--- src/rtl/mul_div_unit_pkg.sv ---
// Shared types, constants and result helpers for the RV32M multiply/divide unit.
package mul_div_unit_pkg;

  localparam int unsigned MULDIV_XLEN           = 32;
  localparam int unsigned MULDIV_DIV_ITERATIONS = 32;
  localparam int unsigned MULDIV_CNT_W          = $clog2(MULDIV_DIV_ITERATIONS);

  typedef enum logic [2:0] {
    OP_MUL    = 3'b000,
    OP_MULH   = 3'b001,
    OP_MULHSU = 3'b010,
    OP_MULHU  = 3'b011,
    OP_DIV    = 3'b100,
    OP_DIVU   = 3'b101,
    OP_REM    = 3'b110,
    OP_REMU   = 3'b111
  } MulDivOp;

  typedef enum logic [1:0] {
    ST_IDLE,
    ST_MUL,
    ST_DIV,
    ST_DONE
  } MulDivState;

  function automatic logic is_div_op(input MulDivOp op);
    return op[2];
  endfunction

  function automatic logic is_signed_div(input MulDivOp op);
    return op[2] && !op[0];
  endfunction

  function automatic logic [MULDIV_XLEN-1:0] magnitude(input logic [MULDIV_XLEN-1:0] x,
                                                       input logic neg);
    return neg ? MULDIV_XLEN'(-x) : x;
  endfunction

  // Divide by zero or the single signed overflow case
  function automatic logic div_is_special(input MulDivOp op,
                                          input logic [MULDIV_XLEN-1:0] a,
                                          input logic [MULDIV_XLEN-1:0] b);
    return (b == '0) ||
           (is_signed_div(op) && a == 32'h8000_0000 && b == '1);
  endfunction

  // Re-apply signs to the magnitude quotient/remainder and override the special cases
  function automatic logic [MULDIV_XLEN-1:0] div_fixup(input MulDivOp op,
                                                       input logic [MULDIV_XLEN-1:0] a,
                                                       input logic [MULDIV_XLEN-1:0] b,
                                                       input logic [MULDIV_XLEN-1:0] q_mag,
                                                       input logic [MULDIV_XLEN-1:0] r_mag);
    logic                   sgn;
    logic [MULDIV_XLEN-1:0] q;
    logic [MULDIV_XLEN-1:0] r;
    sgn = is_signed_div(op);
    q   = magnitude(q_mag, sgn && (a[MULDIV_XLEN-1] ^ b[MULDIV_XLEN-1]));
    r   = magnitude(r_mag, sgn && a[MULDIV_XLEN-1]);
    if (b == '0) begin
      q = '1;
      r = a;
    end else if (sgn && a == 32'h8000_0000 && b == '1) begin
      q = 32'h8000_0000;
      r = '0;
    end
    return op[1] ? r : q;
  endfunction

  function automatic logic [MULDIV_XLEN-1:0] mul_result(input MulDivOp op,
                                                        input logic [MULDIV_XLEN-1:0] a,
                                                        input logic [MULDIV_XLEN-1:0] b);
    logic signed [MULDIV_XLEN:0]     ea;
    logic signed [MULDIV_XLEN:0]     eb;
    logic signed [2*MULDIV_XLEN+1:0] p;
    ea = {((op == OP_MULH) || (op == OP_MULHSU)) && a[MULDIV_XLEN-1], a};
    eb = {(op == OP_MULH) && b[MULDIV_XLEN-1], b};
    p  = (2*MULDIV_XLEN+2)'(ea) * (2*MULDIV_XLEN+2)'(eb);
    return (op == OP_MUL) ? p[MULDIV_XLEN-1:0] : p[2*MULDIV_XLEN-1:MULDIV_XLEN];
  endfunction

endpackage

--- src/rtl/mul_div_unit_div_iter_core.sv ---
// Restoring radix-2 divider datapath: remainder/quotient shift registers and trial subtract.
module div_iter_core
  import mul_div_unit_pkg::*;
#(
  parameter int unsigned WIDTH = MULDIV_XLEN
) (
  input  logic             clk,
  input  logic             rst,
  input  logic             load,
  input  logic             step,
  input  logic [WIDTH-1:0] dividend,
  input  logic [WIDTH-1:0] divisor,
  output logic [WIDTH-1:0] quotient,
  output logic [WIDTH-1:0] remainder,
  output logic [WIDTH-1:0] quotient_next_c,
  output logic [WIDTH-1:0] remainder_next_c
);

  logic [WIDTH-1:0] divisor_q;
  logic [WIDTH:0]   shifted;
  logic [WIDTH:0]   trial;

  // One quotient bit: shift in the next dividend bit and keep the difference if non-negative
  always_comb begin
    shifted = {remainder, quotient[WIDTH-1]};
    trial   = shifted - {1'b0, divisor_q};
    if (trial[WIDTH]) begin
      remainder_next_c = shifted[WIDTH-1:0];
      quotient_next_c  = {quotient[WIDTH-2:0], 1'b0};
    end else begin
      remainder_next_c = trial[WIDTH-1:0];
      quotient_next_c  = {quotient[WIDTH-2:0], 1'b1};
    end
  end

  always_ff @(posedge clk) begin
    if (rst) begin
      quotient  <= '0;
      remainder <= '0;
      divisor_q <= '0;
    end else if (load) begin
      quotient  <= dividend;
      remainder <= '0;
      divisor_q <= divisor;
    end else if (step) begin
      quotient  <= quotient_next_c;
      remainder <= remainder_next_c;
    end
  end

endmodule

--- src/rtl/mul_div_unit.sv ---
// RV32M multiply/divide unit with structure-hazard handshake and flush.
// Optional MULDIV_EARLY_OUT_EN: divide-by-zero and signed overflow complete one cycle after start.
module mul_div_unit
  import mul_div_unit_pkg::*;
#(
  parameter int unsigned DATA_WIDTH = 32
) (
  input  logic                  clk,
  input  logic                  rst,
  input  logic                  start,
  input  logic [2:0]            op,
  input  logic [DATA_WIDTH-1:0] op1,
  input  logic [DATA_WIDTH-1:0] op2,
  input  logic                  clear,
  output logic                  isBusy,
  output logic                  resultValid,
  output logic [DATA_WIDTH-1:0] result
);

  MulDivState              state_q, state_d;
  MulDivOp                 op_q, op_d, in_op;
  logic [DATA_WIDTH-1:0]   a_q, a_d, b_q, b_d;
  logic [MULDIV_CNT_W-1:0] cnt_q, cnt_d;
  logic [DATA_WIDTH-1:0]   result_d;
  logic                    valid_d;
  logic                    core_load, core_step;
  logic [DATA_WIDTH-1:0]   dividend_mag, divisor_mag;
  logic [DATA_WIDTH-1:0]   quo, rem, quo_next, rem_next;

  assign in_op        = MulDivOp'(op);
  assign dividend_mag = magnitude(op1, is_signed_div(in_op) && op1[DATA_WIDTH-1]);
  assign divisor_mag  = magnitude(op2, is_signed_div(in_op) && op2[DATA_WIDTH-1]);

  assign isBusy = (state_q == ST_IDLE && start && !clear) ||
                  (state_q == ST_MUL) || (state_q == ST_DIV);

  div_iter_core #(.WIDTH(DATA_WIDTH)) u_core (
    .clk              (clk),
    .rst              (rst),
    .load             (core_load),
    .step             (core_step),
    .dividend         (dividend_mag),
    .divisor          (divisor_mag),
    .quotient         (quo),
    .remainder        (rem),
    .quotient_next_c  (quo_next),
    .remainder_next_c (rem_next)
  );

  // Next-state and registered-output logic; clear wins over everything but reset
  always_comb begin
    state_d   = state_q;
    op_d      = op_q;
    a_d       = a_q;
    b_d       = b_q;
    cnt_d     = cnt_q;
    result_d  = result;
    valid_d   = 1'b0;
    core_load = 1'b0;
    core_step = 1'b0;
    if (clear) begin
      state_d = ST_IDLE;
    end else begin
      case (state_q)
        ST_IDLE: begin
          if (start) begin
            op_d = in_op;
            a_d  = op1;
            b_d  = op2;
            if (!is_div_op(in_op)) begin
              state_d = ST_MUL;
            end else begin
              cnt_d     = '0;
              core_load = 1'b1;
              state_d   = ST_DIV;
`ifdef MULDIV_EARLY_OUT_EN
              if (div_is_special(in_op, op1, op2)) begin
                core_load = 1'b0;
                state_d   = ST_DONE;
                valid_d   = 1'b1;
                result_d  = div_fixup(in_op, op1, op2, '0, '0);
              end
`endif
            end
          end
        end
        ST_MUL: begin
          result_d = mul_result(op_q, a_q, b_q);
          valid_d  = 1'b1;
          state_d  = ST_DONE;
        end
        ST_DIV: begin
          core_step = 1'b1;
          cnt_d     = MULDIV_CNT_W'(cnt_q + 1'b1);
          if (cnt_q == MULDIV_CNT_W'(MULDIV_DIV_ITERATIONS - 1)) begin
            state_d  = ST_DONE;
            valid_d  = 1'b1;
            result_d = div_fixup(op_q, a_q, b_q, quo_next, rem_next);
          end
        end
        ST_DONE: state_d = ST_IDLE;
        default: state_d = ST_IDLE;
      endcase
    end
  end

  always_ff @(posedge clk) begin
    if (rst) begin
      state_q     <= ST_IDLE;
      op_q        <= OP_MUL;
      a_q         <= '0;
      b_q         <= '0;
      cnt_q       <= '0;
      result      <= '0;
      resultValid <= 1'b0;
    end else begin
      state_q     <= state_d;
      op_q        <= op_d;
      a_q         <= a_d;
      b_q         <= b_d;
      cnt_q       <= cnt_d;
      result      <= result_d;
      resultValid <= valid_d;
    end
  end

endmodule

--- config.mk ---
export PLATFORM = ihp-sg13g2
export DESIGN_NAME = mul_div_unit
export DESIGN_NICKNAME = d
export VERILOG_FILES = /design/src/rtl/mul_div_unit_pkg.sv /design/src/rtl/mul_div_unit_div_iter_core.sv /design/src/rtl/mul_div_unit.sv
export SDC_FILE = /design/constraint.sdc
export NUM_CORES = 2
export LEC_CHECK = 0
export ABC_CLOCK_PERIOD_IN_PS = 6970
export BUFFER_PORTS_ARGS = -buffer_cell sg13g2_buf_1
export CAP_MARGIN = 0
export CORE_AREA = 17 17 467 470
export CTS_BUF_LIST = sg13g2_buf_4 sg13g2_buf_8
export DETAILED_ROUTE_END_ITERATION = 8
export DIE_AREA = 0 0 484 487
export PLACE_DENSITY = 0.91
export SYNTH_ARGS = -nofsm -noshare
export SYNTH_HDL_FRONTEND = slang
export SYNTH_HIERARCHICAL = 1
export SYNTH_SLANG_ARGS = --single-unit
export TNS_END_PERCENT = 100
--- constraint.sdc ---
create_clock -name clk -period 6.97 [get_ports clk]
set_clock_uncertainty 0.2 [all_clocks]
set_input_delay 2.091 -clock clk [delete_from_list [all_inputs] [get_ports clk]]
set_output_delay 2.091 -clock clk [all_outputs]
set_load 0.01 [all_outputs]
# ---- After elaboration in Yosys (flattened, before gate mapping)
# Cells that the tools add are included.
dict set report word_totals {
  word_cells 91
  input_bits 71
  ff_bits 203
  output_inout_bits 34
}
dict set report classes {
  bitwise_logic 2
  n_reduce_logical 30
  mul 1
  mux 31
  addsub 6
  n_eq_ne 11
}
# operator n
set op_table {}
lappend op_table {{2-to-1 mux 32 bit} 14}
lappend op_table {{negation 32 bit} 4}
lappend op_table {{== test 32 bit, second input constant} 2}
lappend op_table {{multiplier 33 x 33 -> 64 bit} 1}
lappend op_table {{case mux 32 bit (2 select lines)} 1}
lappend op_table {{subtractor 33 x 32 -> 33 bit} 1}
lappend op_table {{zero test 32 bit} 1}
lappend op_table {{logical AND 1 bit} 12}
lappend op_table {{2-to-1 mux 5 bit} 2}
lappend op_table {{case mux 5 bit (2 select lines)} 1}
lappend op_table {{2-to-1 mux 1 bit} 8}
lappend op_table {{case mux 2 bit (4 select lines)} 1}
lappend op_table {{2-to-1 mux 2 bit} 3}
lappend op_table {{AND reduction 3 bit} 2}
lappend op_table {{nonzero test 2 bit} 3}
lappend op_table {{adder 5 x 1 -> 5 bit, second input constant} 1}
lappend op_table {{== test 5 bit, second input constant} 1}
lappend op_table {{== test 2 bit, second input constant} 2}
lappend op_table {{!= test 2 bit, second input constant} 2}
lappend op_table {{AND reduction 4 bit} 1}
lappend op_table {{OR reduction 2 bit} 2}
lappend op_table {{== test 3 x 1 -> 1 bit, second input constant} 1}
lappend op_table {{== test 3 x 2 -> 1 bit, second input constant} 1}
lappend op_table {{zero test 1 bit} 3}
lappend op_table {{9 further kinds} 11}

# ---- Logic depth before layout (Yosys ltp)
dict set report logic_depth {
  word_depth 9
  mapped_depth 50
  ltp_nobuf 38
}

# ---- Hierarchy
# The synthesis kept the hierarchy.
# module n_inst cells_per_inst area_each_um2
set modules_own_cells {}
lappend modules_own_cells {mul_div_unit 1 10855 116419.8}
lappend modules_own_cells {div_iter_core 1 912 12236.2}

# ---- Worst setup path after synthesis
# OpenSTA, ideal clock, no wires.
dict set report synth_path {
  path_type {register to register}
  from {register b_q[1]}
  to {register result[29]}
  t_required_ps 6648
  stages_incl_launch_ff 46
  t_arrival_ps 5012
  setup_slack_ps 1636
  setup_time_ps 122
  path_cell_list {dfrbpq_1 buf_8 buf_16 buf_8 buf_8 buf_8 nand2_1 xor2_1 xnor2_1 mux2_1 nor4_1 xnor2_1 nor2_1 o21ai_1 buf_8 xor2_1 xnor2_1 xor2_1 [10 not listed] buf_4 nor4_1 nor4_2 a221oi_1 buf_4 o21ai_1 a22oi_1 o21ai_1 a221oi_1 nor2b_2 a221oi_1 nor3_2 o21ai_1 o21ai_1 a22oi_1 xnor2_1 nand3_1 a21oi_2}
}
dict set report synth_via {
  elab_chain_len 7
  elab_cells_between_ends 12
}
# item line
set synth_rtl {}
lappend synth_rtl {{from (decl)} mul_div_unit.sv:22} ;# logic [DATA_WIDTH-1:0] a_q, a_d, b_q, b_d;
lappend synth_rtl {{from (signal assigned)} mul_div_unit.sv:112} ;# b_q <= '0;
lappend synth_rtl {{from (signal assigned)} mul_div_unit.sv:120} ;# b_q <= b_d;
lappend synth_rtl {{parallel branches: the longest is 6 deep, another holds multiplier 33 x 33 -> 64 bit} --}
lappend synth_rtl {{case mux 32 bit (2 select lines) *} mul_div_unit.sv:64} ;# case (state_q)
lappend synth_rtl {{to (signal assigned)} mul_div_unit.sv:122} ;# result <= result_d;
lappend synth_rtl {{to (decl)} mul_div_unit.sv:17} ;# output logic [DATA_WIDTH-1:0] result
# Mark *: on every way between the ends. The select of a mux whose other input is x is not followed.
# A chain may end at the register's enable or synchronous reset.

# ---- Final worst setup path
dict set report layout_path {
  from {register b_q[3]}
  to {register result[29]}
}
# The elaborated chain is that of the path after synthesis.

==> metrics.csv <==
stage,metric,value,unit
placed_design,portBuffers,104,
synth,synth-seq-area-share,7.73,%
detailed_routing,drt_wl_total,336,mm
clock_network,clk_latency,0.33,ns
finish,final_cells,11900,
power_and_ir_drop,p_per_area,34.5,mW/mm^2
sta,drv_slew,0,
clock_network,cts.sink_count,203,
global_routing,grt_max_degree,9,
placed_design,place_area,0.122,sq mm
die,num_rows,119,
critical_path,arrival,6.81,ns
synth,ys_warn_count,4,
placed_design,hpwl,285,mm
die,taps,0,
detailed_routing,wl_metal4,56.0,mm
sta,period_share,97.7,%
power_and_ir_drop,irDropWorstVdd,0.00208,V
critical_path,slowest_stage,dfrbpq_1,
synth,synth_cells,11800,
run,drv_cap,0,
synth,syn_area,0.129,sq mm
global_routing,overflow,0,
detailed_routing,vias_per_cell,6.94,
critical_path,startpoint_type,flip-flop,
critical_path,crit_required,6.97,ns
detailed_routing,wl_metal3,134,mm
synth,avgSynthCellArea,10.9,sq um
finish,area_growth,-2.70,%
placed_design,dp_cells,11600,
clock_network,cts_tree,done,
clock_network,cts_root_buf,buf_8,
hold_path,holdCritPathClass,flip-flop to flip-flop,
sta,max_slew_margin,73.4,%
global_routing,grtUsageTotal,17.4,%
die,ios,105,
global_routing,grt_pass1_vias,71000,
critical_path,cp-end-kind,flip-flop,
detailed_routing,drcViolationCount,0,
critical_path,cp_slowest_stage_delay,0.28,ns
sta,period_minus_slack,6.81,ns
detailed_routing,wl_per_cell,28.3,um
finish,nets,11900,
detailed_routing,drt_pass1_iterations,6,
sta,fanout_violations,1,
detailed_routing,wl_metal2,137,mm
clock_network,cts_max_level,2,
global_routing,grt_pass1_wl,494,mm
detailed_routing,vias,82200,
die,initial_utilization,63.7,%
finish,final_layout_size_suffix_gt1_share,3.10,%
synth,synth-seq-cells,203,
detailed_routing,postRouteAntennaNets,0,
sta,hold_viol,0,
critical_path,r2r_setup_slack,0.16,ns
clock_network,ctsHoldBuffers,0,
placed_design,place_congestion,0.673,
die,core_area,0.202,sq mm
sta,fmax,0.147,GHz
critical_path,path_class,flip-flop to flip-flop,
die,die_x,484,um
global_routing,antenna_found_initial,0,
sta,setup_violations,0,
synth,synthDistinctLibCells,44,
outcome,violations,max-fanout violations,
clock_network,cts_buffers,32,
outcome,status,finished with violations,
detailed_routing,drt-initial-drc-count,8766,
finish,design_area,0.125,sq mm
sta,worst_pin_slew,0.667,ns
power_and_ir_drop,p_leak,5440,nW
critical_path,critical_path_peak_fanout,8,
clock_network,clkTransAtPathRegs,0.04,ns
clock_network,clockBufferDepth,3,
die,dieArea,0.236,sq mm
die,die_y,487,um
logic make-up after synthesis:
kind of cell	after synthesis	synth area share, %
and+or+nand+nor	4887	31.6
AOI/OAI and AO/OA	2531	19.3
xor gates and xnor gates	2452	27.7
buffers and inverters	1656	13.2
DFF	203	7.73
muxes	36	0.511
other	2	0.0113
layer usage:
| layer | track usage, % | vias to the layer above | share of wire [%] |
|---|---|---|---|
| Metal3 | 25.8 | 7290 | 40 |
| Metal4 | 4.36 | 482 | 17 |
| Metal5 | 0.908 | - | 2.7 |
| Metal2 | 40.2 | 36200 | 41 |
| Metal1 | - | 38300 | - |
worst max-delay path, delay by kind of cell, from the launching register on:
kind | cells | cell delay (ns)
AO/OA/AOI/OAI | 17 | 2.54
XOR/XNOR | 8 | 1.40
buffers and inverters | 7 | 1.07
flip-flops | 1 | 0.28
AND/OR/NAND/NOR | 10 | 1.17
flip-flops by register name, summed over array words and instances, names as in the netlist:
signal and count:
op_q 3, cnt_q 5, u_core/divisor_q 32, resultValid 1
state_q 2, result 32, u_core/quotient 32, a_q 32
u_core/remainder 32, b_q 32
synth_stat cells, drive strengths merged:
| cell type | count | area, sq um |
|---|---|---|
| and2 | 294 | 2670 |
| nand3b | 29 | 368 |
| buf | 1382 | 15500 |
| mux2 | 36 | 657 |
| xnor2 | 1787 | 25900 |
| or4 | 16 | 232 |
| dfrbpq | 203 | 9940 |
| and4 | 33 | 479 |
| o21ai | 1134 | 10300 |
| or3 | 66 | 838 |
| a221oi | 112 | 1630 |
| nor4 | 68 | 827 |
| and3 | 57 | 724 |
| a21o | 219 | 2780 |
| dlygate4sd2 | 1 | 14.5 |
| nor2b | 157 | 1440 |
| a22oi | 225 | 2440 |
| nor3 | 249 | 2460 |
| nand4 | 205 | 2230 |
| a21oi | 841 | 7700 |
| inv | 273 | 1500 |
| nand2b | 262 | 2390 |
| nand3 | 184 | 1670 |
| tiehi | 2 | 14.5 |
| xor2 | 665 | 9650 |
| or2 | 258 | 2350 |
| nand2 | 2062 | 15000 |
| nor2 | 947 | 6900 |
report_power, final:
part | switching (mW) | total (mW) | internal (mW)
sequential | 0.0547 | 1.68 | 1.63
combinational | 1.27 | 1.93 | 0.656
clock | 0.349 | 0.716 | 0.363
total | 1.67 | 4.32 | 2.65
worst paths after layout:
| check | cells after the start | end | from |
|---|---|---|---|
| worst max-delay path | 42 | result[29] | b_q[3] |
| worst min-delay path | 2 | result[2] | result[2] |
| worst max register to register | 42 | result[29] | b_q[3] |
| worst min register to register | 2 | result[2] | result[2] |
stage by stage:
step / setup TNS [ns] / worst slack (ns) / total power [mW] / hold slack (ns) / util, %
3_3_place_gp: 0 / 0.243 / 3.42 / 0.0864 / 60.6
2_1_floorplan: 0 / 1.64 / 3.14 / 0.0835 / -
5_1_grt: -0.167 / -0.0823 / 4.48 / 0.129 / 61.9
4_1_cts: 0 / 0.0793 / 4.19 / 0.108 / 61.0
3_5_place_dp: 0 / 0.0310 / 3.49 / 0.0985 / 60.6
6_report: 0 / 0.160 / 4.32 / 0.104 / 61.9
cell usage in the layout, fill, tap and decap left out, types with 30 or more instances in the layout:
cell / count
a21o_1: 216
a21oi_1: 821
a221oi_1: 112
a22oi_1: 225
and2_1: 294
and3_1: 57
and4_1: 33
buf_1: 1037
buf_2: 172
buf_8: 49
dfrbpq_1: 190
inv_1: 268
mux2_1: 34
nand2_1: 2037
nand2b_1: 258
nand3_1: 184
nand4_1: 205
nor2_1: 935
nor2b_1: 154
nor3_1: 219
nor3_2: 30
nor4_1: 56
o21ai_1: 1134
or2_1: 253
or3_1: 66
tiehi: 203
xnor2_1: 1787
xor2_1: 665
repair_timing:
| action | CTS | global route |
|---|---|---|
| endpoints found under the setup margin | 1 | 21 |
| pin swaps | 1 | 131 |
| gates resized for setup | 1 | 80 |
| setup buffers | 1 | 210 |
area by class of cell:
type | count | area, sq um
inverters | 273 | 1500
tie cells | 203 | 1470
fillers | 10800 | 76900
multi-input cells | 9906 | 102000
clock inverters | 4 | 32.7
repair buffers | 1232 | 9560
clock buffers | 34 | 802
diodes | 2 | 10.9
flip-flops and latches | 203 | 9970
Power figures use the tool's default switching activity.
